### src/rtl/fht_pkg.sv
// Shared types and elaboration-time helpers for the FHT address controller.
`default_nettype none

package fht_pkg;

  typedef enum logic [1:0] {
    ST_IDLE  = 2'd0,
    ST_RUN   = 2'd1,
    ST_FLUSH = 2'd2,
    ST_DONE  = 2'd3
  } state_t;

  // Ceiling log2; for the power-of-two transform lengths this is exact.
  function automatic int log2(input int v);
    int r;
    r = 0;
    for (int i = 0; i < 31; i++) begin
      if ((1 << i) < v) r = i + 1;
    end
    return r;
  endfunction

  function automatic int a_bit(input int n);
    return log2(n);
  endfunction

  function automatic int pipe(input int rd_lat, input int but_lat);
    return rd_lat + but_lat;
  endfunction

endpackage

`default_nettype wire

### src/rtl/fht_addr_gen.sv
// Combinational butterfly operand and twiddle-ROM address generator for stage s, butterfly b.
`default_nettype none

module fht_addr_gen
  import fht_pkg::*;
#(
  parameter int A_BIT = 8,
  parameter int SW    = 3
) (
  input  logic [SW-1:0]    stage,
  input  logic [A_BIT-2:0] bf,
  output logic [A_BIT-1:0] a0,
  output logic [A_BIT-1:0] a1,
  output logic [A_BIT-1:0] a2,
  output logic [A_BIT-2:0] rom
);

  logic [A_BIT-2:0] mask;
  logic [A_BIT-2:0] k;
  logic [A_BIT-2:0] kn;
  logic [A_BIT-2:0] hi;
  logic [A_BIT-1:0] base;
  logic [A_BIT-1:0] h;

  // mask = H-1; the bits above it select the group, so base = g*2H is hi shifted left once.
  always_comb begin
    mask = ~({(A_BIT-1){1'b1}} << stage);
    k    = bf & mask;
    kn   = (-k) & mask;
    hi   = bf & ~mask;
    base = {hi, 1'b0};
    h    = {1'b0, mask} + A_BIT'(1);
    a0   = base + {1'b0, k};
    a1   = base + h + {1'b0, k};
    a2   = base + h + {1'b0, kn};
    rom  = k << (SW'(A_BIT - 1) - stage);
  end

endmodule

`default_nettype wire

### src/rtl/fht_ctrl.sv
// FHT stage sequencer: issues one butterfly per cycle, drains the pipeline between stages,
// and replays read addresses as write addresses PIPE cycles later into the opposite bank.
`default_nettype none

module fht_ctrl
  import fht_pkg::*;
#(
  parameter int N       = 256,
  parameter int RD_LAT  = 1,
  parameter int BUT_LAT = 2
) (
  input  logic                       iCLK,
  input  logic                       iRESET,
  input  logic                       iSTART,
  output logic                       oRD_EN,
  output logic [a_bit(N)-1:0]        oRD_ADDR_0,
  output logic [a_bit(N)-1:0]        oRD_ADDR_1,
  output logic [a_bit(N)-1:0]        oRD_ADDR_2,
  output logic [a_bit(N)-2:0]        oROM_ADDR,
  output logic                       oWR_EN,
  output logic [a_bit(N)-1:0]        oWR_ADDR_0,
  output logic [a_bit(N)-1:0]        oWR_ADDR_1,
  output logic                       oBANK,
  output logic [log2(log2(N))-1:0]   oSTAGE,
  output logic                       oBUSY,
  output logic                       oDONE
);

  localparam int S     = log2(N);
  localparam int A_BIT = a_bit(N);
  localparam int PIPE  = pipe(RD_LAT, BUT_LAT);
  localparam int SW    = log2(S);
  localparam int FW    = log2(PIPE + 1);

  localparam logic [A_BIT-2:0] LAST_BF    = '1;
  localparam logic [SW-1:0]    LAST_STAGE = SW'(S - 1);
  localparam logic [FW-1:0]    LAST_FLUSH = FW'(PIPE - 1);

  state_t           state;
  logic [A_BIT-2:0] bf;
  logic [SW-1:0]    stage;
  logic [FW-1:0]    fcnt;
  logic             bank;
  logic             busy;
  logic             done;
  logic             rd_en;

  logic [A_BIT-1:0] a0, a1, a2;
  logic [A_BIT-2:0] rom;

  logic [PIPE-1:0]  wen_d;
  logic [A_BIT-1:0] wa0_d [PIPE];
  logic [A_BIT-1:0] wa1_d [PIPE];

  fht_addr_gen #(
    .A_BIT (A_BIT),
    .SW    (SW)
  ) u_addr_gen (
    .stage (stage),
    .bf    (bf),
    .a0    (a0),
    .a1    (a1),
    .a2    (a2),
    .rom   (rom)
  );

  always_ff @(posedge iCLK or posedge iRESET) begin
    if (iRESET) begin
      state <= ST_IDLE;
      bf    <= '0;
      stage <= '0;
      fcnt  <= '0;
      bank  <= 1'b0;
      busy  <= 1'b0;
      done  <= 1'b0;
      rd_en <= 1'b0;
    end else begin
      done <= 1'b0;
      case (state)
        ST_IDLE: begin
          if (iSTART) begin
            state <= ST_RUN;
            bf    <= '0;
            stage <= '0;
            bank  <= 1'b0;
            busy  <= 1'b1;
            rd_en <= 1'b1;
          end
        end
        ST_RUN: begin
          bf <= bf + (A_BIT-1)'(1);
          if (bf == LAST_BF) begin
            state <= ST_FLUSH;
            fcnt  <= '0;
            rd_en <= 1'b0;
          end
        end
        ST_FLUSH: begin
          fcnt <= fcnt + FW'(1);
          if (fcnt == LAST_FLUSH) begin
            if (stage == LAST_STAGE) begin
              state <= ST_DONE;
              done  <= 1'b1;
            end else begin
              state <= ST_RUN;
              stage <= stage + SW'(1);
              bank  <= ~bank;
              rd_en <= 1'b1;
            end
          end
        end
        ST_DONE: begin
          state <= ST_IDLE;
          busy  <= 1'b0;
        end
        default: begin
          state <= ST_IDLE;
          busy  <= 1'b0;
          rd_en <= 1'b0;
        end
      endcase
    end
  end

  // Reset clears the whole delay line, so in-flight writes never emerge afterwards.
  always_ff @(posedge iCLK or posedge iRESET) begin
    if (iRESET) begin
      wen_d <= '0;
      for (int i = 0; i < PIPE; i++) begin
        wa0_d[i] <= '0;
        wa1_d[i] <= '0;
      end
    end else begin
      wen_d[0] <= rd_en;
      wa0_d[0] <= rd_en ? a0 : '0;
      wa1_d[0] <= rd_en ? a1 : '0;
      for (int i = 1; i < PIPE; i++) begin
        wen_d[i] <= wen_d[i-1];
        wa0_d[i] <= wa0_d[i-1];
        wa1_d[i] <= wa1_d[i-1];
      end
    end
  end

  assign oRD_EN     = rd_en;
  assign oRD_ADDR_0 = rd_en ? a0 : '0;
  assign oRD_ADDR_1 = rd_en ? a1 : '0;
  assign oRD_ADDR_2 = rd_en ? a2 : '0;
  assign oROM_ADDR  = rd_en ? rom : '0;
  assign oWR_EN     = wen_d[PIPE-1];
  assign oWR_ADDR_0 = wa0_d[PIPE-1];
  assign oWR_ADDR_1 = wa1_d[PIPE-1];
  assign oBANK      = bank;
  assign oSTAGE     = stage;
  assign oBUSY      = busy;
  assign oDONE      = done;

endmodule

`default_nettype wire

### config.mk
export PLATFORM = ihp-sg13g2
export DESIGN_NAME = fht_ctrl
export DESIGN_NICKNAME = d
export VERILOG_FILES = /design/src/rtl/fht_pkg.sv /design/src/rtl/fht_addr_gen.sv /design/src/rtl/fht_ctrl.sv
export SDC_FILE = /design/constraint.sdc
export NUM_CORES = 1
export LEC_CHECK = 0
export BUFFER_PORTS_ARGS = -buffer_cell sg13g2_buf_2
export CAP_MARGIN = 20
export CORE_MARGIN = 22
export CORE_UTILIZATION = 50
export DETAILED_ROUTE_END_ITERATION = 10
export PLACE_DENSITY = 0.74
export SLEW_MARGIN = 20
export SYNTH_ARGS = -nofsm -noshare
export SYNTH_HDL_FRONTEND = slang
export SYNTH_HIERARCHICAL = 1
export SYNTH_SLANG_ARGS = --single-unit
### constraint.sdc
create_clock -name iCLK -period 3.6 [get_ports iCLK]
set_input_delay 0.72 -clock iCLK [delete_from_list [all_inputs] [get_ports iCLK]]
set_output_delay 0.72 -clock iCLK [all_outputs]
set_load 0.05 [all_outputs]
# [Word-level counts from Yosys, hierarchy flattened]
# Index checks and enable logic that the tools add are counted.
[totals] reg_bits=69 in_bits=3 elab_cells=85 output_inout_bits=55
[op_classes] shifts=2 n_bitwise=6 reduce_logical=12 muxes=30 eq_ne=10 add_sub_neg=10
[op_table] op="$add A8 B7 Y8" count=3
[op_table] op="$mux W8" count=3
[op_table] op="$and A7 B7 Y7" count=3
[op_table] op="$mux W7" count=2
[op_table] op="$not A7 Y7" count=2
[op_table] op="$pmux W7 S2" count=1
[op_table] op="$mux W1" count=10
[op_table] op="$mux W2" count=5
[op_table] op="$mux W3" count=3
[op_table] op="$add A7 B1 Y8 const B" count=1
[op_table] op="$add A8 B8 Y8" count=1
[op_table] op="$ne A2 B2 Y1 const B" count=4
[op_table] op="$pmux W2 S4" count=1
[op_table] op="$reduce_bool A2 Y1" count=4
[op_table] op="$add A7 B1 Y7 const B" count=1
[op_table] op="$eq A7 B7 Y1 const B" count=1
[op_table] op="$neg A7 Y7" count=1
[op_table] op="$shl A7 B3 Y7" count=1
[op_table] op="$shl A7 B3 Y7 const A" count=1
[op_table] op="$eq A2 B2 Y1 const B" count=3
[op_table] op="$pmux W3 S2" count=1
[op_table] op="$reduce_and A2 Y1" count=3
[op_table] op="$reduce_and A5 Y1" count=1
[op_table] op="$pmux W1 S2" count=2
[op_table] op="12 further kinds" count=12

# [Logic depth before layout (Yosys ltp)]
# Gate-level depths: netlist (run 1).
[logic_depth] ltp_word=7 mapped_depth=7 depth_no_buf=5

# [Cells and area by module]
# Netlist (run 1), hierarchy kept.
[by_module_without_submodules] module="fht_ctrl" area_each_um2=4815.4 cells_per_inst=217 n_inst=1 seq_area_each_um2=3380.2
[by_module_without_submodules] module="fht_addr_gen" area_each_um2=1233.7 cells_per_inst=113 n_inst=1 seq_area_each_um2=0.0

# [Worst setup path after synthesis (run 1)]
# OpenSTA, ideal clock, no wires.
[synth_timing] path_type="flip-flop to output port" start="reg stage[0], in the netlist oSTAGE[0]" end="out oRD_ADDR_2[5]" stages_incl_launch_ff=7 t_arrival_ps=1373 n_path_buf=1 required_ps=2880 path_slack_ps=1507 cell_sequence="dfrbpq_1 > buf_16 > nor2_2 > a221oi_1 > mux2_1 > a221oi_1 > and2_1"
[synth_between] elab_chain_cells=7 elab_cells_between_ends=11 classes_between="add/sub: 4; shift: 1; mux: 1; bitwise: 5"
[synth_lines] item="from (decl)" line_no="fht_ctrl.sv:41" rtl="logic [SW-1:0] stage;"
[synth_lines] item="from (signal assigned)" line_no="fht_ctrl.sv:106" rtl="stage <= stage + SW'(1);"
[synth_lines] item="$shl A7 B3 Y7 *" line_no="fht_addr_gen.sv:27" rtl="mask = ~({(A_BIT-1){1'b1}} << stage);"
[synth_lines] item="$not A7 Y7 *" line_no="fht_addr_gen.sv:27"
[synth_lines] item="branches (longest 3 deep; another with $add A7 B1 Y8)"
[synth_lines] item="$add A8 B7 Y8 *" line_no="fht_addr_gen.sv:35" rtl="a2 = base + h + {1'b0, kn};"
[synth_lines] item="named net a2[5]" line_no="fht_ctrl.sv:48" rtl="logic [A_BIT-1:0] a0, a1, a2;"
[synth_lines] item="$mux W8 *" line_no="fht_ctrl.sv:148" rtl="assign oRD_ADDR_2 = rd_en ? a2 : '0;"
[synth_lines] item="to (decl)" line_no="fht_ctrl.sv:18" rtl="output logic [a_bit(N)-1:0] oRD_ADDR_2,"
# Mark *: on every way through the listed nets, which the timed path passes.

# [Worst setup path after layout (run 1)]
# Ends and elaborated chain as after synthesis.

==> impl_metrics.env, run 1 <==
export IMPL_arrival_ns=1.69
export IMPL_path_cells="buf_1 > a21oi_2 > a221oi_1 > mux2_1 > a221oi_1 > and2_1 > buf_2"
export IMPL_cts_resized=0
export IMPL_fmax_ghz=0.4146
export IMPL_syn_area_um2=6049
export IMPL_fin_crit_ns=2.412
export IMPL_syn_inst=330
export IMPL_p_leak_nw=337.6
export IMPL_post_drt_wl_per_cell_um=22.80
export IMPL_ys_ff_latch=69
export IMPL_setup_tns_final_ns=0
export IMPL_power_per_cell_area_nw_per_um2=224.3
export IMPL_fanout_violations=1
export IMPL_cts_tree="built"
export IMPL_initial_core_util=0.5222
export IMPL_setup_viol=0
export IMPL_min_to="oWR_ADDR_1[6]"
export IMPL_clock_latency_ns=0.33
export IMPL_synth_cell_types=34
export IMPL_htree_num_levels=4
export IMPL_syn2layout_area_growth_pct=13.50
export IMPL_ir_drop_uv=8507
export IMPL_hold_buffers=0
export IMPL_finalWeightedCongestion=0.5309
export IMPL_fin_util=0.5927
export IMPL_metal3_usage=0.08129
export IMPL_die_area_um2=23710
export IMPL_whs_ns=0.1912
export IMPL_clkTransAtPathRegs_ns=0.03
export IMPL_num_vias=2374
export IMPL_critPathSlowestCell="dfrbpq_1"
export IMPL_postPlaceCellArea_um2=6414
export IMPL_use_metal2=0.1537
export IMPL_rows=28
export IMPL_cts_buffers=17
export IMPL_layout_setup_ws_ns=1.188
export IMPL_totalWireLength_mm=9.486
export IMPL_dp_hpwl_mm=7.300
export IMPL_ys_warn_count=4
export IMPL_dp_slack_ns=1.525
export IMPL_ios=58
export IMPL_required_ns=2.88
export IMPL_r2r_start="bf[1]"
export IMPL_netSwitchingPower_mw=0.2150
export IMPL_path_max_fanout=7
export IMPL_drive_gt1_frac=0.1971
export IMPL_pwr_share_clk=0.356
export IMPL_drc_errors=0
export IMPL_violations="fanout limit"
export IMPL_seq_area_frac_synth=0.5588
export IMPL_vias_per_cell=5.707
export IMPL_diodes=0
export IMPL_worst_r2r_cell_count=5
export IMPL_hold_viol=0
export IMPL_total_power_mw=1.540
export IMPL_grt_use_metal4=0
export IMPL_p_int_mw=1.324
export IMPL_p_seq_frac=0.635
export IMPL_hold_start="wa1_d[14]"
export IMPL_grtUsageTotal=0.05653
export IMPL_fillCellCount=612
export IMPL_slew_headroom=0.8993
export IMPL_maxSlewViolCount=0
export IMPL_die_h_um=154.0
export IMPL_p_comb_frac=0.009
export IMPL_grt_max_degree=17
export IMPL_post_route_period_util=0.6701
export IMPL_antenna_found_initial=0
export IMPL_whs_path_depth=0
export IMPL_fp_coreArea_um2=11580
export IMPL_reg2reg_to="fcnt[1]"
export IMPL_cts_sinks=69
export IMPL_taps=0
export IMPL_clk_path_buf_depth=2
export IMPL_status="finished, violations left"
export IMPL_top_usage_layer="Metal2"
export IMPL_start_kind="register"
export IMPL_stdcell_area_um2=6866
export IMPL_critPathMaxStageDelay_ns=0.24
export IMPL_grt_overflow=0
export IMPL_syn_nets=333
export IMPL_die_x_um=154.0
export IMPL_rrSetupSlack_ns=2.38
export IMPL_cpMostUsedCell="a221oi_1"
export IMPL_port_buffers=57
export IMPL_first_pass_iters=4
export IMPL_cts_root_buf="buf_4"
export IMPL_drt_iter0_markers=154
export IMPL_final_nets=410
export IMPL_switching_share=0.1396
export IMPL_final_cell_count_no_fill=416
export IMPL_path_class="reg -> out"
export IMPL_finClkSkew_ns=0.002187
export IMPL_syn_area_per_cell_um2=18.33
export IMPL_maxCapViolCount=0
export IMPL_rsz0062_at_grt="false"
export IMPL_ant_nets=0
export IMPL_grt_pass1_vias=2325
export IMPL_min_path_type="reg -> reg"
export IMPL_dp_cells=388
export IMPL_grt_pass1_wl_mm=14.93
export IMPL_synthFlopType="dfrbpq_1"
export IMPL_worst_slew_pin_slew_ns=0.2525
export IMPL_end_kind="primary output"
export IMPL_postCtsSetupBuffers=0
power by group through the flow:
stage | clock (mW) | combinational, mW | sequential, mW
finish | 0.548 | 0.0134 | 0.978
global route | 0.595 | 0.0152 | 0.977
CTS | 0.561 | 0.0137 | 0.978
detailed placement | 0 | 0.0135 | 0.987
global placement | 0 | 0.0134 | 0.987
floorplan | 0 | 0.00773 | 0.989
kinds of logic after synthesis:
kind of cell              after synthesis  synth area share
and+or+nand+nor                       134            0.2061
DFF                                    69            0.5588
buffers and inverters                  57           0.09118
AOI/OAI and AO/OA                      56           0.09326
muxes                                  12           0.04589
xor gates and xnor gates                2          0.004799
Yosys cell counts (11+ instances only):
| cell type | instances | area share |
|---|---|---|
| a21oi_1 | 13 | 0.019 |
| inv_1 | 16 | 0.014 |
| buf_1 | 23 | 0.028 |
| o21ai_1 | 29 | 0.043 |
| and2_1 | 39 | 0.058 |
| dfrbpq_1 | 69 | 0.56 |
| nand2_1 | 18 | 0.022 |
| nand2b_1 | 11 | 0.016 |
| nor2_1 | 14 | 0.017 |
critical path: cells and delay by family, from the launching register on:
kind,cells,cell delay (ns)
AOI/OAI and AO/OA,3,0.46
DFF,1,0.24
buffers and inverters,2,0.33
muxes,1,0.22
and+or+nand+nor,1,0.12
routing by layer:
layer / part of all wire / wire length [um] / up-vias
Metal1: - / - / 1314
Metal4: 0.031 / 294 / 2
Metal5: 0.00074 / 7 / -
Metal3: 0.40 / 3807 / 52
Metal2: 0.57 / 5376 / 1006
worst max path at each step:
stage / start / to / slack, ns
6_report: oSTAGE[0] / oRD_ADDR_2[5] / 1.19
5_1_grt: oSTAGE[0] / oRD_ADDR_2[5] / 0.99
4_1_cts: oSTAGE[0] / oRD_ADDR_2[5] / 1.17
3_5_place_dp: oSTAGE[0] / oRD_ADDR_2[5] / 1.52
3_3_place_gp: oSTAGE[0] / oRD_ADDR_2[5] / 1.55
2_1_floorplan: iRESET / bf[0] / 1.47
layout by cell type, fill, tap and decap left out, types with 13 or more instances in the layout:
cell type / instances
nor2_1: 14
dfrbpq_1: 69
buf_2: 57
a21oi_1: 13
o21ai_1: 29
inv_1: 27
nand2_1: 18
and2_1: 39
buf_1: 40
buf_8: 16
flip-flops by register name, indices dropped and copies added (netlist names):
| register | flops |
|---|---|
| oBANK | 1 |
| fcnt | 2 |
| state | 2 |
| oRD_EN | 1 |
| wen_d | 3 |
| oWR_ADDR_0 | 8 |
| oDONE | 1 |
| oBUSY | 1 |
| oSTAGE | 3 |
| wa0_d | 16 |
| bf | 7 |
| oWR_ADDR_1 | 8 |
| wa1_d | 16 |
area by class of cell:
class | count | area (um2) | area share
clock buffer | 17 | 391.9 | 0.05708
clock inverter | 11 | 59.88 | 0.008721
inverter | 18 | 108.9 | 0.01586
multi-input combinational | 204 | 2117 | 0.3084
sequential | 69 | 3380 | 0.4923
timing repair buffer | 97 | 807.4 | 0.1176
Note: power is estimated with default switching activity, not from simulation.
==> run 2: changes to the inputs <==
--- a/config.mk
+++ b/config.mk
@@ -10,7 +10,7 @@
 export CORE_MARGIN = 22
 export CORE_UTILIZATION = 50
 export DETAILED_ROUTE_END_ITERATION = 10
-export PLACE_DENSITY = 0.74
+export PLACE_DENSITY = 0.77
 export SLEW_MARGIN = 20
 export SYNTH_ARGS = -nofsm -noshare
 export SYNTH_HDL_FRONTEND = slang
==> constraint.sdc (replaced) <==
create_clock -name iCLK -period 2.1 [get_ports iCLK]
set_input_delay 0.42 -clock iCLK [delete_from_list [all_inputs] [get_ports iCLK]]
set_output_delay 0.42 -clock iCLK [all_outputs]
set_load 0.05 [all_outputs]
==> impl_metrics.env, run 2 (synthesis gave the netlist of run 1 again) <==
export IMPL_status="finished, violations left"
export IMPL_violations="fanout limit"
export IMPL_port_buffers=57
export IMPL_worst_r2r_cell_count=5
export IMPL_initial_core_util=0.5222
export IMPL_rows=28
export IMPL_grt_max_degree=17
export IMPL_required_ns=1.68
export IMPL_drive_gt1_frac=0.2005
export IMPL_rrSetupSlack_ns=0.80
export IMPL_clkTransAtPathRegs_ns=0.03
export IMPL_grtUsageTotal=0.05775
export IMPL_maxCapViolCount=0
export IMPL_rsz0062_at_grt="false"
export IMPL_slew_headroom=0.8988
export IMPL_grt_pass1_vias=2327
export IMPL_switching_share=0.1441
export IMPL_hold_viol=0
export IMPL_most_common_layout_cells="dfrbpq_1, buf_2, buf_1"
export IMPL_die_x_um=154.0
export IMPL_power_per_cell_area_nw_per_um2=385.1
export IMPL_vias_per_cell=5.833
export IMPL_ios=58
export IMPL_diodes=0
export IMPL_hold_buffers=0
export IMPL_setup_viol=0
export IMPL_p_leak_nw=339.2
export IMPL_fin_crit_ns=1.979
export IMPL_cp_depth=8
export IMPL_first_pass_iters=4
export IMPL_grt_pass1_wl_mm=15.19
export IMPL_p_int_mw=2.271
export IMPL_htree_num_levels=4
export IMPL_cts_tree="built"
export IMPL_cts_buffers=17
export IMPL_antenna_found_initial=0
export IMPL_end_kind="primary output"
export IMPL_multi_input_area_um2=2117
export IMPL_post_route_period_util=0.9422
export IMPL_taps=0
export IMPL_p_seq_frac=0.632
export IMPL_path_class="reg -> out"
export IMPL_totalWireLength_mm=9.659
export IMPL_clock_latency_ns=0.33
export IMPL_netSwitchingPower_mw=0.3824
export IMPL_layout_setup_ws_ns=0.1214
export IMPL_dp_slack_ns=0.4446
export IMPL_grt_overflow=0
export IMPL_ant_nets=0
export IMPL_fp_coreArea_um2=11580
export IMPL_cp_top_family="buffers and inverters"
export IMPL_fillCellCount=599
export IMPL_path_cells="buf_2 > buf_1 > and2_1 > or2_1 > a22oi_1 > inv_1 > and2_1 > buf_2"
export IMPL_syn2layout_area_growth_pct=13.92
export IMPL_path_max_fanout=8
export IMPL_start_kind="register"
export IMPL_whs_path_depth=0
export IMPL_final_nets=413
export IMPL_ir_drop_uv=4510
export IMPL_cts_root_buf="buf_4"
export IMPL_dp_cells=390
export IMPL_mostFrequentLayoutCell="dfrbpq_1"
export IMPL_largestRegisters="wa0_d x16, wa1_d x16"
export IMPL_drt_iter0_markers=149
export IMPL_whs_ns=0.1927
export IMPL_arrival_ns=1.56
export IMPL_path_buf_inv=4
export IMPL_p_comb_frac=0.009
export IMPL_worst_slew_pin_slew_ns=0.2537
export IMPL_finalWeightedCongestion=0.5238
export IMPL_drc_errors=0
export IMPL_cts_sinks=69
export IMPL_setup_tns_final_ns=0
export IMPL_fanout_violations=1
export IMPL_dp_hpwl_mm=7.317
export IMPL_clk_path_buf_depth=2
export IMPL_die_h_um=154.0
export IMPL_post_drt_wl_per_cell_um=23.05
export IMPL_maxSlewViolCount=0
export IMPL_critPathSlowestCell="dfrbpq_1"
export IMPL_critPathMaxStageDelay_ns=0.30
export IMPL_finClkSkew_ns=0.001877
export IMPL_fmax_ghz=0.5054
export IMPL_pwr_share_clk=0.359
export IMPL_seqCellArea_um2=3380
export IMPL_final_cell_count_no_fill=419
export IMPL_min_path_type="reg -> reg"
export IMPL_num_vias=2444
export IMPL_die_area_um2=23710
## run 2: changes by cell type in the layout (fill, tap and decap cells not counted)
cell,previous run,this run
buf_2,57,59
buf_1,40,41
## run 2: path summary, 6_finish.rpt
kind	start	end
min	wa0_d[10]	oWR_ADDR_0[2]
max reg2reg	bf[2]	fcnt[1]
max	oSTAGE[1]	oRD_ADDR_0[2]
max in group asynchronous	iRESET	bf[1]
min in group asynchronous	iRESET	wa0_d[22]
min reg2reg	wa0_d[10]	oWR_ADDR_0[2]
## run 2: layout make-up
type                    instances  share of cell area
flip-flops and latches         69              0.4905
multi-input cells             204              0.3073
repair buffers                100              0.1209
clock buffers                  17             0.05687
inverters                      18             0.01580
clock inverters                11            0.008689
## run 2: power groups by stage
| stage | combinational [mW] | sequential (mW) | clock, mW |
|---|---|---|---|
| floorplan | 0.0132 | 1.70 | 0 |
| global placement | 0.0231 | 1.69 | 0 |
| detailed placement | 0.0237 | 1.69 | 0 |
| CTS | 0.0239 | 1.68 | 0.974 |
| global route | 0.0260 | 1.68 | 1.03 |
| finish | 0.0232 | 1.68 | 0.953 |
## run 2: worst register-to-register path, stage by stage (launching register included)
cell and delay (ns):
dfrbpq_1 0.23, buf_1 0.18, buf_1 0.17, and4_1 0.28
nand4_1 0.20, and3_1 0.13
## run 2: metal layers
layer	part of all wire	GRT usage	wire, um	vias up
Metal1	-	-	-	1319
Metal2	0.58	0.1582	5638	1081
Metal3	0.40	0.08218	3856	44
Metal4	0.017	0	164	0
Metal5	0	0	0	-
## run 2: through the flow
stage	util	power, mW	area [um2]
after CTS	0.5940	2.675	6880
after detailed placement	0.5550	1.716	6428
after global placement	0.5550	1.715	6428
after global routing	0.5949	2.727	6891
after floorplan	-	1.709	6049
final	0.5949	2.653	6891
## run 2: what timing repair did
action	in CTS	in global routing
setup endpoints to repair	0	3
resized for setup	0	2
setup buffers	0	1
==> run 3: changes to the inputs <==
--- a/config.mk
+++ b/config.mk
@@ -6,13 +6,12 @@
 export NUM_CORES = 1
 export LEC_CHECK = 0
 export BUFFER_PORTS_ARGS = -buffer_cell sg13g2_buf_2
-export CAP_MARGIN = 20
 export CORE_MARGIN = 22
 export CORE_UTILIZATION = 50
+export CTS_CLUSTER_DIAMETER = 30
 export DETAILED_ROUTE_END_ITERATION = 10
 export PLACE_DENSITY = 0.77
 export SLEW_MARGIN = 20
 export SYNTH_ARGS = -nofsm -noshare
 export SYNTH_HDL_FRONTEND = slang
-export SYNTH_HIERARCHICAL = 1
 export SYNTH_SLANG_ARGS = --single-unit
==> impl_metrics.env, run 3 <==
export IMPL_ys_warn_count=1
export IMPL_path_class="reg -> out"
export IMPL_diodes=0
export IMPL_rrSetupSlack_ns=0.89
export IMPL_antenna_found_initial=0
export IMPL_cp_depth=6
export IMPL_wl_metal2_mm=5.281
export IMPL_p_leak_nw=301.0
export IMPL_path_buf_inv=2
export IMPL_grtUsageTotal=0.05995
export IMPL_dp_hpwl_mm=7.424
export IMPL_cts_resized=0
export IMPL_finalWeightedCongestion=0.4947
export IMPL_synthFlopType="dfrbpq_1"
export IMPL_clk_path_buf_depth=2
export IMPL_initial_core_util=0.5200
export IMPL_worst_r2r_cell_count=6
export IMPL_violations="fanout limit"
export IMPL_total_power_mw=2.743
export IMPL_setup_tns_final_ns=0
export IMPL_whs_ns=0.1928
export IMPL_arrival_ns=1.58
export IMPL_synth_cell_types=28
export IMPL_synth_top_area_cell="dfrbpq_1"
export IMPL_grt_overflow=0
export IMPL_fin_crit_ns=1.999
export IMPL_power_per_cell_area_nw_per_um2=425.0
export IMPL_ir_drop_uv=3471
export IMPL_totalWireLength_mm=9.606
export IMPL_start_kind="register"
export IMPL_drive_gt1_frac=0.2100
export IMPL_cts_tree="built"
export IMPL_fanout_violations=1
export IMPL_syn_inst=302
export IMPL_slew_headroom=0.8539
export IMPL_status="finished, violations left"
export IMPL_critPathSlowestCell="a221oi_1"
export IMPL_cp_top_family="simple AND/OR/NAND/NOR gates"
export IMPL_dp_cells=353
export IMPL_path_cells="buf_1 > nor3_1 > a221oi_1 > or4_1 > and4_1 > buf_2"
export IMPL_vias_per_cell=6.039
export IMPL_stdcell_area_um2=6454
export IMPL_path_max_fanout=6
export IMPL_dr_wl_metal4_um=444
export IMPL_syn2layout_area_growth_pct=15.67
export IMPL_largestRegisters="wa0_d x16, wa1_d x16"
export IMPL_drt_iter0_markers=124
export IMPL_grt_pass1_wl_mm=14.75
export IMPL_fp_coreArea_um2=10730
export IMPL_ios=58
export IMPL_synth_top_cell_area_share=0.6059
export IMPL_hold_viol=0
export IMPL_required_ns=1.68
export IMPL_post_route_period_util=0.9518
export IMPL_cts_buffers=17
export IMPL_cts_root_buf="buf_4"
export IMPL_first_pass_iters=4
export IMPL_drc_errors=0
export IMPL_die_area_um2=22390
export IMPL_min_path_type="reg -> reg"
export IMPL_post_drt_wl_per_cell_um=25.21
export IMPL_postPlaceCellArea_um2=5998
export IMPL_clock_latency_ns=0.33
export IMPL_postCtsSetupBuffers=0
export IMPL_seq_area_frac_synth=0.6059
export IMPL_synthMostInstantiatedCell="dfrbpq_1"
export IMPL_grt_max_degree=17
export IMPL_multi_input_area_um2=1751
export IMPL_ys_ff_latch=69
export IMPL_fillCellCount=572
export IMPL_mostFrequentLayoutCell="dfrbpq_1"
export IMPL_rsz0062_at_grt="false"
export IMPL_rows=27
export IMPL_synth_top_cells_by_count="dfrbpq_1, buf_1, nand2_1"
export IMPL_end_kind="primary output"
export IMPL_dp_slack_ns=0.4140
export IMPL_seqCellArea_um2=3380
export IMPL_die_h_um=149.6
export IMPL_maxCapViolCount=0
export IMPL_critPathMaxStageDelay_ns=0.33
export IMPL_port_buffers=57
export IMPL_hold_buffers=0
export IMPL_most_common_layout_cells="dfrbpq_1, buf_2, inv_1"
export IMPL_grt_pass1_vias=2268
export IMPL_htree_num_levels=4
export IMPL_worst_slew_pin_slew_ns=0.3664
export IMPL_cts_sinks=69
export IMPL_taps=0
export IMPL_clkTransAtPathRegs_ns=0.03
export IMPL_fmax_ghz=0.5003
export IMPL_layout_setup_ws_ns=0.1012
export IMPL_final_nets=375
export IMPL_r2r_start="oSTAGE[0]"
export IMPL_setup_viol=0
export IMPL_syn_area_per_cell_um2=18.47
export IMPL_maxSlewViolCount=0
export IMPL_final_cell_count_no_fill=381
export IMPL_fin_util=0.6016
export IMPL_cp_startpoint="bf[0]"
export IMPL_synth_area_leaders="dfrbpq_1, buf_1, a21oi_1"
export IMPL_die_x_um=149.6
export IMPL_syn_area_um2=5579
export IMPL_num_vias=2301
export IMPL_dr_wl_metal3_mm=3.876
export IMPL_ant_nets=0
export IMPL_crit_end="oRD_ADDR_2[5]"
export IMPL_finClkSkew_ns=0.003836
export IMPL_syn_nets=305
export IMPL_reg2reg_to="oBANK"
==> run 3: per-layer routing <==
layer,part of all wire,global-route usage
Metal2,0.55,0.1622
Metal3,0.40,0.08709
Metal5,0.00042,0
Metal4,0.046,0
==> run 3: layout make-up <==
type,instances,area share
clock buffer,17,0.06073
timing repair buffer,90,0.1181
clock inverter,11,0.009277
inverter,20,0.01687
sequential,69,0.5238
multi-input combinational,174,0.2713
==> run 3: cell families after synthesis <==
family,synth area share
buffers and inverters,0.08065
AND/OR/NAND/NOR,0.1571
AO/OA/AOI/OAI,0.1170
multiplexers,0.03935
flip-flops,0.6059
==> run 3: worst min path at each step <==
stage                          from            end  slack (ns)  cells after the start
after detailed placement  wa1_d[21]      wa1_d[13]        0.18                      0
after global placement    wa0_d[18]      wa0_d[10]        0.18                      0
after floorplan            wa0_d[8]  oWR_ADDR_0[0]        0.18                      0
final                     wa1_d[21]      wa1_d[13]        0.19                      0
after global routing      wa1_d[15]  oWR_ADDR_1[7]        0.19                      0
after CTS                 wa1_d[17]       wa1_d[9]        0.19                      0
==> run 3: report_power, final <==
part	switching (mW)	total, mW	internal [mW]
Combinational	0.0312	0.0428	0.0116
Sequential	0.000715	1.76	1.76
Clock	0.350	0.938	0.588
